<file path="src/rtl/ball_fsm.sv">
// ball_fsm: Pong ball motion controller.
// Consumes the collision checker's bounce code (0 none, 1 paddle, 2 wall,
// 3 score). Owns the ball position and direction, and steps the ball once
// per frame_tick.
//
// Ports:
//   clock        system clock, all logic on posedge
//   reset        synchronous, active-high
//   frame_tick   one-cycle pulse per video frame
//   bounce[1:0]  event code from the collision checker (registered upstream)
//   ball_pos_x   ball left edge (pixels)
//   ball_pos_y   ball top edge (pixels)
//   ball_size_x  constant BALL_SIZE
//   ball_size_y  constant BALL_SIZE
//   dir_x        1 = moving right
//   dir_y        1 = moving down
//   serving      high while the ball rests at centre before a serve
//
// state | meaning
// ------+---------------------------------------------------------------
// SERVE | ball held at centre, counting SERVE_DELAY frames, bounces ignored
// MOVE  | ball steps SPEED px per axis per frame, bounces steer or score
module ball_fsm #(
  parameter int SCREEN_X    = 640,
  parameter int SCREEN_Y    = 480,
  parameter int BALL_SIZE   = 8,
  parameter int SPEED       = 2,
  parameter int SERVE_DELAY = 60
) (
  input  logic       clock,
  input  logic       reset,
  input  logic       frame_tick,
  input  logic [1:0] bounce,
  output logic [9:0] ball_pos_x,
  output logic [9:0] ball_pos_y,
  output logic [7:0] ball_size_x,
  output logic [7:0] ball_size_y,
  output logic       dir_x,
  output logic       dir_y,
  output logic       serving
);

  localparam logic [0:0] SERVE = 1'b0;
  localparam logic [0:0] MOVE  = 1'b1;

  localparam int CNT_W = (SERVE_DELAY > 1) ? $clog2(SERVE_DELAY) : 1;
  localparam logic [CNT_W-1:0] CNT_LAST = CNT_W'(SERVE_DELAY - 1);

  localparam logic [10:0] MAX_X  = 11'(SCREEN_X - BALL_SIZE);
  localparam logic [10:0] MAX_Y  = 11'(SCREEN_Y - BALL_SIZE);
  localparam logic [10:0] STEP   = 11'(SPEED);
  localparam logic [10:0] HALF_X = 11'(SCREEN_X / 2);
  localparam logic [9:0]  CX     = 10'((SCREEN_X - BALL_SIZE) / 2);
  localparam logic [9:0]  CY     = 10'((SCREEN_Y - BALL_SIZE) / 2);

  logic [0:0]       state;
  logic [CNT_W-1:0] serve_cnt;
  logic [1:0]       bounce_q;
  logic             accept;
  logic             dir_x_nx;
  logic             dir_y_nx;

  // One axis step, computed one bit wider than the position so that
  // neither underflow below 0 nor overflow past the far edge can wrap.
  function automatic logic [9:0] step_axis(input logic [9:0]  pos,
                                           input logic        fwd,
                                           input logic [10:0] lim);
    logic [10:0] p;
    logic [10:0] r;
    p = {1'b0, pos};
    if (fwd) begin
      r = p + STEP;
      if (r > lim) r = lim;
    end else begin
      if (p < STEP) r = '0;
      else          r = p - STEP;
    end
    return 10'(r);
  endfunction

  // Only a change to a non-zero code counts, so a code held across several
  // cycles (or the one-cycle-stale code upstream) fires exactly once.
  assign accept = (bounce != 2'd0) && (bounce != bounce_q);

  // Steering takes effect before a coincident step.
  assign dir_x_nx = dir_x ^ (accept && (bounce == 2'd1));
  assign dir_y_nx = dir_y ^ (accept && (bounce == 2'd2));

  assign serving     = (state == SERVE);
  assign ball_size_x = 8'(BALL_SIZE);
  assign ball_size_y = 8'(BALL_SIZE);

  always_ff @(posedge clock) begin
    if (reset) begin
      state      <= SERVE;
      serve_cnt  <= '0;
      bounce_q   <= 2'd0;
      ball_pos_x <= CX;
      ball_pos_y <= CY;
      dir_x      <= 1'b1;
      dir_y      <= 1'b1;
    end else begin
      bounce_q <= bounce;
      case (state)
        SERVE: begin
          if (frame_tick) begin
            if (serve_cnt == CNT_LAST) begin
              serve_cnt <= '0;
              state     <= MOVE;
            end else begin
              serve_cnt <= serve_cnt + 1'b1;
            end
          end
        end
        MOVE: begin
          if (accept && (bounce == 2'd3)) begin
            // Score beats a coincident tick; serve away from the exit side.
            state      <= SERVE;
            serve_cnt  <= '0;
            ball_pos_x <= CX;
            ball_pos_y <= CY;
            dir_x      <= ({1'b0, ball_pos_x} < HALF_X);
          end else begin
            dir_x <= dir_x_nx;
            dir_y <= dir_y_nx;
            if (frame_tick) begin
              ball_pos_x <= step_axis(ball_pos_x, dir_x_nx, MAX_X);
              ball_pos_y <= step_axis(ball_pos_y, dir_y_nx, MAX_Y);
            end
          end
        end
        default: state <= SERVE;
      endcase
    end
  end

endmodule

</file>
<file path="config.mk">
export PLATFORM = ihp-sg13g2
export DESIGN_NAME = ball_fsm
export DESIGN_NICKNAME = d
export VERILOG_FILES = /design/src/rtl/ball_fsm.sv
export SDC_FILE = /design/constraint.sdc
export NUM_CORES = 1
export LEC_CHECK = 0
export ABC_AREA = 1
export BUFFER_PORTS_ARGS = -buffer_cell sg13g2_buf_4
export CAP_MARGIN = 20
export CORE_MARGIN = 17
export CORE_UTILIZATION = 57
export DETAILED_ROUTE_END_ITERATION = 10
export GPL_ROUTABILITY_DRIVEN = 1
export PLACE_DENSITY = 0.87
export SLEW_MARGIN = 10
export SYNTH_ARGS = -nofsm -noshare
export SYNTH_HDL_FRONTEND = slang
export SYNTH_SLANG_ARGS = --single-unit
</file>
<file path="constraint.sdc">
create_clock -name clock -period 1.27 [get_ports clock]
set_input_delay 0.1905 -clock clock [delete_from_list [all_inputs] [get_ports clock]]
set_output_delay 0.1905 -clock clock [all_outputs]
set_load 0.03 [all_outputs]
</file>
==> results of run 1 <==
registers in the layout (all words and copies together) (netlist names):
signal,flops
ball_pos_y,9
ball_pos_x,9
bounce_q,2
serve_cnt,6
dir_y,1
dir_x,1
state,1
Yosys cell counts:
| master | instances | area (um^2) |
|---|---|---|
| xnor2_1 | 16 | 232.2 |
| a21oi_1 | 32 | 290.3 |
| nor3_1 | 7 | 63.50 |
| buf_1 | 19 | 137.9 |
| o21ai_1 | 17 | 154.2 |
| a21o_1 | 1 | 12.70 |
| nand3_1 | 17 | 154.2 |
| nand2_2 | 1 | 10.89 |
| and2_1 | 2 | 18.14 |
| inv_1 | 33 | 179.6 |
| nor2b_1 | 6 | 54.43 |
| xor2_1 | 1 | 14.52 |
| nand4_1 | 5 | 54.43 |
| dfrbpq_1 | 29 | 1421 |
| tielo | 1 | 7.258 |
| nor3_2 | 2 | 32.66 |
| tiehi | 1 | 7.258 |
| buf_8 | 1 | 23.59 |
| inv_2 | 2 | 14.52 |
| a221oi_1 | 1 | 14.52 |
| nor2_1 | 29 | 210.5 |
| buf_4 | 3 | 43.55 |
| a21oi_2 | 1 | 14.52 |
| nand2_1 | 81 | 587.9 |
| nand2b_1 | 7 | 63.50 |
| nor2_2 | 2 | 21.77 |
cell families (layout without fill, tap and decap cells):
kind of cell    after synthesis  after routing  share of synthesized area, %
compound gates               52             52                         12.67
xor+xnor                     17             17                         6.427
buf+inv                      58            112                         10.40
flops                        29             29                         37.00
other cells                   2             47                        0.3781
simple gates                159            159                         33.13
what timing repair did:
item | in CTS | in global routing
hold endpoints to repair | 0 | 0
setup endpoints to repair | 0 | 19
setup buffers | 0 | 12
gates resized for setup | 0 | 13
cell usage in the layout, fill, tap and decap left out, drive strengths merged:
cell type / instances
nand2b: 7
nor2: 31
nand3: 17
xnor2: 16
tiehi: 31
xor2: 1
inv: 38
a21oi: 33
nand2: 82
dfrbpq: 29
nor3: 9
nor2b: 6
tielo: 16
nand4: 5
and2: 2
buf: 74
o21ai: 17
a221oi: 1
a21o: 1
through the flow:
| step | setup slack, ns | hold slack [ns] | area, um^2 | utilization (%) | power (uW) |
|---|---|---|---|---|---|
| finish | 0.02752 | 0.1317 | 4805 | 74.17 | 1822 |
| global route | -0.05693 | 0.1081 | 4805 | 74.17 | 1896 |
| CTS | 0.04528 | 0.1202 | 4681 | 72.27 | 1829 |
| detailed placement | 0.004352 | 0.2834 | 4534 | 70.00 | 1322 |
| global placement | 0.06402 | 0.2795 | 4534 | 70.00 | 1319 |
| floorplan | 0.003296 | 0.2646 | 4166 | - | 1307 |
power by group through the flow:
stage | registers, uW | clock network [uW] | logic (uW)
6_report | 1190 | 500 | 129
3_5_place_dp | 1200 | 0 | 118
4_1_cts | 1190 | 519 | 119
3_3_place_gp | 1200 | 0 | 116
2_1_floorplan | 1200 | 0 | 104
5_1_grt | 1190 | 561 | 142
layer usage:
layer	vias to the layer above	part of all wire, %
Metal1	1165	-
Metal2	947	52
Metal3	64	43
Metal4	3	5.3
Metal5	-	0.54
worst max-delay path by stage:
stage                  start            end  slack, ns  cells after the start
6_report       ball_pos_y[2]  ball_pos_y[1]       0.03                      7
5_1_grt        ball_pos_y[1]  ball_pos_y[8]      -0.06                      9
4_1_cts        ball_pos_x[4]  ball_pos_x[3]       0.05                     10
3_5_place_dp       bounce[0]  ball_pos_y[4]      0.004                     10
3_3_place_gp       bounce[0]  ball_pos_y[4]       0.06                     10
2_1_floorplan  ball_pos_x[1]  ball_pos_x[5]      0.003                     10
layout make-up:
type	instances	area, um^2
inverters	35	194.1
clock buffers	9	130.6
clock inverters	3	16.33
fillers	319	1673
repair buffers	65	665.9
multi-input cells	228	2025
flip-flops and latches	29	1432
tie cells	47	341.1
==> metrics.yaml, run 1 <==
floorplanning:
  die_area_mm2: 0.01347
  die_h_um: 116.1
  design.core.area_mm2: 0.006477
  ios: 44
  rows: 21
  die_w_um: 116.1
  taps: 0
  start_util_pct: 59.27
setup_path:
  reg2reg_slack_ns: 0.03
  cp.required_ns: 1.36
  path_delay_family: "simple AND/OR/NAND/NOR gates"
  crit_chain: "nor2_2, nand4_1, nor3_2, a21oi_2, buf_1, o21ai_1, a21oi_1"
  crit_buf_inv: 1
  critical_path_arrival_ns: 1.34
  worst-path-max-fanout: 8
  end_kind: "flip-flop"
  r2r_start: "ball_pos_y[2]"
  crit_path_start_kind: "flip-flop"
  crit_path_max_incr_delay_ns: 0.20
  cp_slowest_cell: "dfrbpq_2"
  r2r-end: "ball_pos_y[1]"
  crit_type: "flip-flop to flip-flop"
  ff2ff_path_depth: 7
power:
  comb_power_share_pct: 7.1
  ir_drop_v: 0.004651
  p_leak_uw: 0.1273
  p_int_uw: 1488
  pwr-share-clk_pct: 27.4
  p_per_area_mw_per_mm2: 379.2
  power_switching_uw: 334.3
  power_frac_seq_pct: 65.5
  sw_frac_of_total_pct: 18.35
grt:
  overflow: 0
  grt_first_pass_wirelength_mm: 12.61
  antenna_found_initial: 0
  metal4_usage_pct: 0
  grt_max_degree: 9
  busiest_layer: "Metal2"
  grt_pass1_vias: 2128
  metal3_usage_pct: 12.07
  metal2_usage_pct: 21.90
  grt_usage_pct: 8.155
routing:
  drt_wl_total_mm: 7.800
  initialDrtViolationCount: 175
  routed-wl-metal4_um: 414
  route.vias.total: 2179
  drtPass1Iterations: 4
  wl_metal3_mm: 3.326
  drt-metal2-wl_mm: 4.017
  antenna_left: 0
  drt-vias-per-instance: 5.238
  wl_per_cell_um: 18.75
  drc_errors: 0
sta:
  setup_viol: 0
  clock.fmax_mhz: 804.8
  drv_slew: 0
  period_minus_slack_ns: 1.242
  rsz0062_at_grt: "true"
  slew_headroom_pct: 91.06
  hold_viol_final: 0
  fin_crit_sh_pct: 97.83
  fin_skew_ns: 0.008800
  drv_fanout: 0
  tns_ns: 0
  worstMarginPinSlew_ns: 0.2241
clocking:
  clock-root-buffer: "buf_4"
  clockBufferDepth: 2
  path_clk_slew_ns: 0.04
  tritoncts: "built"
  clock_latency_ns: 0.22
  cts.sinks: 29
  numCtsBuffers: 9
  holdBufCountCts: 0
  cts.htree.levels: 3
yosys:
  yosys_warnings: 1
  syn-cell-area_mm2: 0.003839
  ys_seq_elements: 29
  synth_cell_type_count: 26
  synthCells: 317
  syn_avg_cell_area_um2: 12.11
  synth-seq-area-share_pct: 37.00
worst_hold_path:
  worstHoldStart: "reset"
  whs_endpoint: "bounce_q[1]"
  hold_path_class: "primary input to flip-flop"
  holdPathStages: 2
placed_design:
  place_inst: 392
  hpwl_mm: 5.948
  gp_congestion: 0.4985
  io_buffers: 25
final_layout:
  final_cells: 416
  drive_gt1_share_pct: 14.42
  synthToLayoutAreaGrowth_pct: 25.14
  nets: 420
  antennaDiodeCount: 0
job:
  timing.max_cap.violations: 0
status:
  outcome: "completed"
Note: power is estimated with default switching activity, not from simulation.
==> run 2: changes to the inputs <==
--- a/config.mk
+++ b/config.mk
@@ -8,7 +8,7 @@
 export ABC_AREA = 1
 export BUFFER_PORTS_ARGS = -buffer_cell sg13g2_buf_4
 export CAP_MARGIN = 20
-export CORE_MARGIN = 17
+export CORE_MARGIN = 20
 export CORE_UTILIZATION = 57
 export DETAILED_ROUTE_END_ITERATION = 10
 export GPL_ROUTABILITY_DRIVEN = 1
==> run 2 against run 1 <==
Via count down 0.60%. Total power down 0.12%. Sequential cell count unchanged. Register-to-register slack about the same. Maximum frequency down 0.62%. First-iteration DRC count down 34%. Hold slack worse by 0.0061 ns. Largest cell class unchanged. Largest power group unchanged.
==> metrics.yaml, run 2 (synthesis results as in run 1) <==
floorplanning:
  ios: 44  # unchanged
  taps: 0  # unchanged
  rows: 21  # unchanged
  die_area_mm2: 0.01490  # +11%
  start_util_pct: 59.27  # unchanged
  design.core.area_mm2: 0.006477  # unchanged
  die_w_um: 122.1  # +5.2%
  die_h_um: 122.1  # +5.2%
power:
  sw_frac_of_total_pct: 18.33  # about the same
  p_per_area_mw_per_mm2: 380.7  # +0.38%
  comb_power_share_pct: 7.1  # about the same
  ir_drop_v: 0.004274  # -8.1%
  p_int_uw: 1486  # about the same
  power_switching_uw: 333.6  # -0.21%
  p_leak_uw: 0.1249  # -1.9%
  pwr-share-clk_pct: 27.5  # about the same
  power_frac_seq_pct: 65.5  # about the same
setup_path:
  crit_type: "flip-flop to flip-flop"
  end_kind: "flip-flop"
  crit_path_max_incr_delay_ns: 0.21  # about the same
  worst-path-max-fanout: 4  # -4
  crit_top_cell: "nand2_1"
  critical_path_arrival_ns: 1.34  # about the same
  cp_slowest_cell: "dfrbpq_1"
  crit_path_start_kind: "flip-flop"
  r2r_start: "ball_pos_y[2]"
  ff2ff_path_depth: 9  # +2
  crit_chain: "nor2_2, nand4_1, nor3_2, buf_1, xnor2_1, nand2_1, nand2_1, nand2_1, a21oi_1"
  worstSetupStartpoint: "ball_pos_y[2]"
  cp.required_ns: 1.36  # about the same
grt:
  grt_pass1_vias: 2140  # +0.56%
  antenna_found_initial: 0  # unchanged
  grt_max_degree: 9  # unchanged
  grt_first_pass_wirelength_mm: 12.41  # -1.7%
  overflow: 0  # unchanged
  grt_usage_pct: 7.527  # -0.63 points
placed_design:
  place_inst: 392  # unchanged
  gp_congestion: 0.5091  # +2.1%
  hpwl_mm: 6.094  # +2.4%
  io_buffers: 25  # unchanged
  dp_slack_ns: 0.05015  # +0.04580 ns
clocking:
  cts.htree.levels: 3  # unchanged
  holdBufCountCts: 0  # unchanged
  path_clk_slew_ns: 0.04  # about the same
  cts.sinks: 29  # unchanged
  clockBufferDepth: 2  # unchanged
  tritoncts: "built"
  clock-root-buffer: "buf_4"
  clock_latency_ns: 0.22  # about the same
  numCtsBuffers: 9  # unchanged
sta:
  drv_fanout: 0  # unchanged
  setup_slack_ns: 0.01976  # -0.007765 ns
  rsz0062_at_grt: "true"
  hold_viol_final: 0  # unchanged
  fin_skew_ns: 0.005015  # -0.003786 ns
  worstMarginPinSlew_ns: 0.2464  # +0.02229 ns
  slew_headroom_pct: 90.17  # -0.89 points
  fin_crit_sh_pct: 98.44  # +0.61 points
  drv_slew: 0  # unchanged
  tns_ns: 0  # unchanged
  setup_viol: 0  # unchanged
  clock.fmax_mhz: 799.8  # -0.62%
  period_minus_slack_ns: 1.250  # +0.007765 ns
final_layout:
  nets: 415  # -1.2%
  final_cell_mix: "77 x nand2_1, 34 x inv_1, 34 x buf_4, 32 x a21oi_1, 31 x tiehi"
  synthToLayoutAreaGrowth_pct: 24.53
  final_cells: 411  # -1.2%
  reg.largest.list: "ball_pos_x (9), ball_pos_y (9), serve_cnt (6)"
  nFillCells: 335  # +5.0%
  drive_gt1_share_pct: 15.09  # +0.66 points
  antennaDiodeCount: 0  # unchanged
  mostFrequentLayoutCell: "nand2_1"
routing:
  drt-vias-per-instance: 5.270  # +0.61%
  initialDrtViolationCount: 116  # -34%
  drt-metal2-wl_mm: 4.109  # +2.3%
  antenna_left: 0  # unchanged
  wl_per_cell_um: 19.01  # +1.4%
  route.vias.total: 2166  # -0.60%
  drt_wl_total_mm: 7.813  # +0.17%
  drc_errors: 0  # unchanged
  wl_metal3_mm: 3.325  # about the same
  drtPass1Iterations: 4  # unchanged
  routed-wl-metal4_um: 370  # -11%
worst_hold_path:
  holdPathStages: 2  # unchanged
  worstHoldStart: "reset"
  hold_path_class: "primary input to flip-flop"
job:
  timing.max_cap.violations: 0  # unchanged
status:
  outcome: "completed"
[run 2: cell type report]
type / count / area [um^2] / area share [%]
multi-input combinational: 228 / 2041 / 42.69
tie: 47 / 341.1 / 7.135
clock buffer: 9 / 130.6 / 2.732
timing repair buffer: 60 / 629.6 / 13.17
clock inverter: 3 / 16.33 / 0.3416
sequential: 29 / 1424 / 29.79
inverter: 35 / 197.8 / 4.137
[run 2: repair_timing]
action                     CTS  global route
setup endpoints to repair    0            14
resized for setup            0            16
setup buffers                0             7
[run 2: critical path: cells and delay by family (launching register included)]
family,cells,cell delay [ns]
simple gates,6,0.63
flops,1,0.21
buf+inv,1,0.12
xor+xnor,1,0.09
compound gates,1,0.07
[run 2: final timing paths]
path | endpoint | slack (ns)
setup / recovery | ball_pos_y[8] | 0.02
hold / removal | bounce_q[1] | 0.13
setup reg to reg | ball_pos_y[8] | 0.02
hold reg to reg | serve_cnt[5] | 0.29
[run 2: metal layers]
| layer | part of all wire (%) | GRT usage, % | up-vias |
|---|---|---|---|
| Metal1 | - | - | 1153 |
| Metal2 | 53 | 19.61 | 935 |
| Metal3 | 43 | 11.49 | 76 |
| Metal5 | 0.090 | 0 | - |
| Metal4 | 4.7 | 0 | 2 |
[run 2: power groups by stage]
stage	Clock [uW]	Sequential, uW	Combinational, uW
global placement	0	1200	116
floorplan	0	1200	104
finish	500	1190	129
detailed placement	0	1200	118
CTS	509	1190	119
global route	548	1190	143
[run 2: metrics by stage]
stage               total power (uW)  instance area (um^2)  util [%]  hold WS (ns)
global placement                1319                  4532     69.97        0.2823
finish                          1820                  4781     73.81        0.1255
global route                    1882                  4781     73.81        0.1102
floorplan                       1307                  4166         -        0.2646
detailed placement              1322                  4532     69.97        0.2833
CTS                             1820                  4679     72.24        0.1139
==> run 3: changes to the inputs <==
--- a/config.mk
+++ b/config.mk
@@ -5,14 +5,13 @@
 export SDC_FILE = /design/constraint.sdc
 export NUM_CORES = 1
 export LEC_CHECK = 0
-export ABC_AREA = 1
 export BUFFER_PORTS_ARGS = -buffer_cell sg13g2_buf_4
 export CAP_MARGIN = 20
 export CORE_MARGIN = 20
 export CORE_UTILIZATION = 57
 export DETAILED_ROUTE_END_ITERATION = 10
 export GPL_ROUTABILITY_DRIVEN = 1
-export PLACE_DENSITY = 0.87
+export PLACE_DENSITY_LB_ADDON = 0.3
 export SLEW_MARGIN = 10
 export SYNTH_ARGS = -nofsm -noshare
 export SYNTH_HDL_FRONTEND = slang
==> run 3 against run 2 <==
Core utilization decreased by 1.2 points. Critical path depth decreased by 3. Count of clock-buffer cells in the layout unchanged. Cell area increased by 0.65%. First-iteration DRC count increased by 41%. Non-clock buffer count is 4 lower. Via count rose by 2.3%. Global-route usage down 0.29 points. Sequential share of layout area fell by 0.27 points. Maximum frequency grew 3.6%. Clock skew about the same.
==> metrics.yaml, run 3 <==
status:
  outcome: "completed"
power:
  p_per_area_mw_per_mm2: 377.6  # -0.82%
  comb_power_share_pct: 7.2  # about the same
  p_int_uw: 1492  # +0.36%
  sw_frac_of_total_pct: 17.89  # -0.44 points
  ir_drop_v: 0.002971  # -30%
  power_frac_seq_pct: 65.8  # +0.3 points
  p_leak_uw: 0.1306  # +4.6%
  pwr-share-clk_pct: 27.0  # -0.5 points
  power_switching_uw: 325.0  # -2.6%
  power_uw: 1817  # -0.18%
final_layout:
  reg.largest.list: "ball_pos_x (9), ball_pos_y (9), serve_cnt (6)"
  nets: 391  # -5.8%
  final_cells: 387  # -5.8%
  fin_area_mm2: 0.004812  # +0.65%
  synthToLayoutAreaGrowth_pct: 19.73
  nFillCells: 357  # +6.6%
  drive_gt1_share_pct: 13.95  # -1.1 points
  fin_util_pct: 72.58  # -1.2 points
  mostFrequentLayoutCell: "buf_4"
  final_cell_mix: "34 x buf_4, 32 x o21ai_1, 31 x a21oi_1, 31 x tiehi, 29 x dfrbpq_1"
  antennaDiodeCount: 0  # unchanged
setup_path:
  critical_path_arrival_ns: 1.30  # -0.04 ns
  path_delay_family: "simple AND/OR/NAND/NOR gates"
  crit_type: "flip-flop to flip-flop"
  crit_path_start_kind: "flip-flop"
  worst-path-max-fanout: 5  # +1
  crit_buf_inv: 0  # -1
  cp.required_ns: 1.36  # about the same
  cp_slowest_cell: "dfrbpq_1"
  r2r_start: "ball_pos_y[2]"
  r2r-end: "ball_pos_y[6]"
  crit_chain: "nand3_1, nor3_2, mux2_1, or2_1, a221oi_1, o21ai_1"
  end_kind: "flip-flop"
  reg2reg_slack_ns: 0.06  # +0.04 ns
  crit_path_max_incr_delay_ns: 0.23  # +0.02 ns
  ff2ff_path_depth: 6  # -3
yosys:
  synth-main-ff-cell: "dfrbpq_1"
  yosys_warnings: 1  # unchanged
  synth.most_common_cell: "o21ai_1"
  synth-seq-area-share_pct: 35.35  # -1.7 points
  synth_cell_type_count: 39  # +50%
  synth_common_cells: "32 x o21ai_1, 31 x a21oi_1, 29 x dfrbpq_1, 28 x nor2_1, 23 x nand2_1"
  syn-cell-area_mm2: 0.004019  # +4.7%
  ys_seq_elements: 29  # unchanged
  syn_avg_cell_area_um2: 13.40  # +11%
  yosysTopAreaCellShare_pct: 35.35  # -1.7 points
  synthCells: 300  # -5.4%
  ys_top_cells_by_area: "dfrbpq_1 35%, o21ai_1 7.2%, a21oi_1 7.0%, nor2_1 5.1%, nand2_1 4.2%"
  yosysTopAreaCell: "dfrbpq_1"
routing:
  drt_wl_total_mm: 7.894  # +1.0%
  drc_errors: 0  # unchanged
  drt-vias-per-instance: 5.724  # +8.6%
  route.vias.total: 2215  # +2.3%
  wl_per_cell_um: 20.40  # +7.3%
  routed-wl-metal4_um: 272  # -26%
  drt-metal2-wl_mm: 4.317  # +5.1%
  initialDrtViolationCount: 163  # +41%
  wl_metal3_mm: 3.304  # -0.63%
  drtPass1Iterations: 4  # unchanged
  antenna_left: 0  # unchanged
floorplanning:
  taps: 0  # unchanged
  design.core.area_mm2: 0.006630  # +2.4%
  die_w_um: 124.0  # +1.6%
  start_util_pct: 60.62  # +1.3 points
  die_h_um: 124.0  # +1.6%
  ios: 44  # unchanged
  die_area_mm2: 0.01537  # +3.1%
  rows: 21  # unchanged
worst_hold_path:
  worstHoldStart: "bounce[1]"
  hold_path_class: "primary input to flip-flop"
  whs_endpoint: "bounce_q[1]"
  holdPathStages: 2  # unchanged
sta:
  period_minus_slack_ns: 1.207  # -0.04328 ns
  hold_viol_final: 0  # unchanged
  setup_viol: 0  # unchanged
  drv_fanout: 0  # unchanged
  slew_headroom_pct: 86.79  # -3.4 points
  worstMarginPinSlew_ns: 0.3313  # +0.08484 ns
  fin_skew_ns: 0.005299  # +0.0002842 ns
  drv_slew: 0  # unchanged
  clock.fmax_mhz: 828.5  # +3.6%
  fin_crit_sh_pct: 95.04  # -3.4 points
grt:
  grt_max_degree: 9  # unchanged
  metal4_usage_pct: 0  # unchanged
  metal3_usage_pct: 11.15  # -0.34 points
  grt_first_pass_wirelength_mm: 12.95  # +4.4%
  antenna_found_initial: 0  # unchanged
  metal2_usage_pct: 18.75  # -0.86 points
  grt_usage_pct: 7.238  # -0.29 points
  overflow: 0  # unchanged
  grt_pass1_vias: 2137  # -0.14%
  busiest_layer: "Metal2"
placed_design:
  dpl_cell_area_mm2: 0.004630  # +2.2%
  hpwl_mm: 6.242  # +2.4%
  io_buffers: 25  # unchanged
  place_inst: 371  # -5.4%
  gp_congestion: 0.4933  # -3.1%
clocking:
  tritoncts: "built"
  clock_latency_ns: 0.22  # about the same
  cts.sinks: 29  # unchanged
  numCtsBuffers: 9  # unchanged
  clockBufferDepth: 2  # unchanged
  holdBufCountCts: 0  # unchanged
  clock-root-buffer: "buf_4"
  cts.htree.levels: 3  # unchanged
  path_clk_slew_ns: 0.04  # about the same
job:
  timing.max_cap.violations: 0  # unchanged
## run 3: cell count changes after synthesis, moves of 6 or more
cell,change
nand2_1,-58
inv_1,-15
o21ai_1,+15
and2_1,+11
xnor2_1,-8
a22oi_1,+6
## run 3: area by class of cell
class / instances / area (um^2) / share of cell area [%]
multi-input combinational: 225 / 2208 / 45.89
sequential: 29 / 1421 / 29.52
timing repair buffer: 56 / 596.9 / 12.41
tie: 47 / 341.1 / 7.089
clock buffer: 9 / 130.6 / 2.715
inverter: 18 / 97.98 / 2.036
clock inverter: 3 / 16.33 / 0.3394
## run 3: logic make-up after synthesis
group	count (synthesis)	synth area share, %
AOI/OAI and AO/OA	80	19.63
xor gates and xnor gates	13	4.696
buffers and inverters	44	9.436
muxes	3	1.354
DFF	29	35.35
and+or+nand+nor	129	29.17
other	2	0.3612
## run 3: how the worst max path moves through the flow
stage	startpoint	to	slack, ns	cells after the start
after floorplan	ball_pos_y[1]	ball_pos_y[6]	0.01	7
after global placement	bounce[1]	ball_pos_x[5]	0.07	8
after detailed placement	bounce[1]	ball_pos_x[5]	0.04	8
after CTS	ball_pos_y[2]	ball_pos_y[6]	0.04	6
after global routing	bounce_q[0]	ball_pos_x[7]	-0.005	7
final	ball_pos_y[2]	ball_pos_y[6]	0.06	6
## run 3: metrics by stage
step	hold WS [ns]	TNS (ns)	worst slack [ns]
after floorplan	0.2683	0	0.01194
after global placement	0.2847	0	0.07364
after detailed placement	0.2828	0	0.03921
after CTS	0.1333	0	0.03778
after global routing	0.1253	-0.009799	-0.005124
final	0.1390	0	0.06304
## run 3: power by group through the flow
| stage | sequential (uW) | clock (uW) | combinational, uW |
|---|---|---|---|
| finish | 1200 | 490 | 130 |
| global route | 1200 | 544 | 145 |
| CTS | 1200 | 504 | 125 |
| detailed placement | 1210 | 0 | 123 |
| global placement | 1210 | 0 | 122 |
| floorplan | 1210 | 0 | 114 |
## run 3: repair_timing
action,in CTS,in global routing
setup endpoints to repair,0,5
setup buffers,0,4
resized for setup,0,3
## run 3: layer usage
metal   vias to the layer above  share of wire (%)
Metal5                        -                  0
Metal3                       73                 42
Metal2                      963                 55
Metal1                     1179                  -
Metal4                        0                3.4
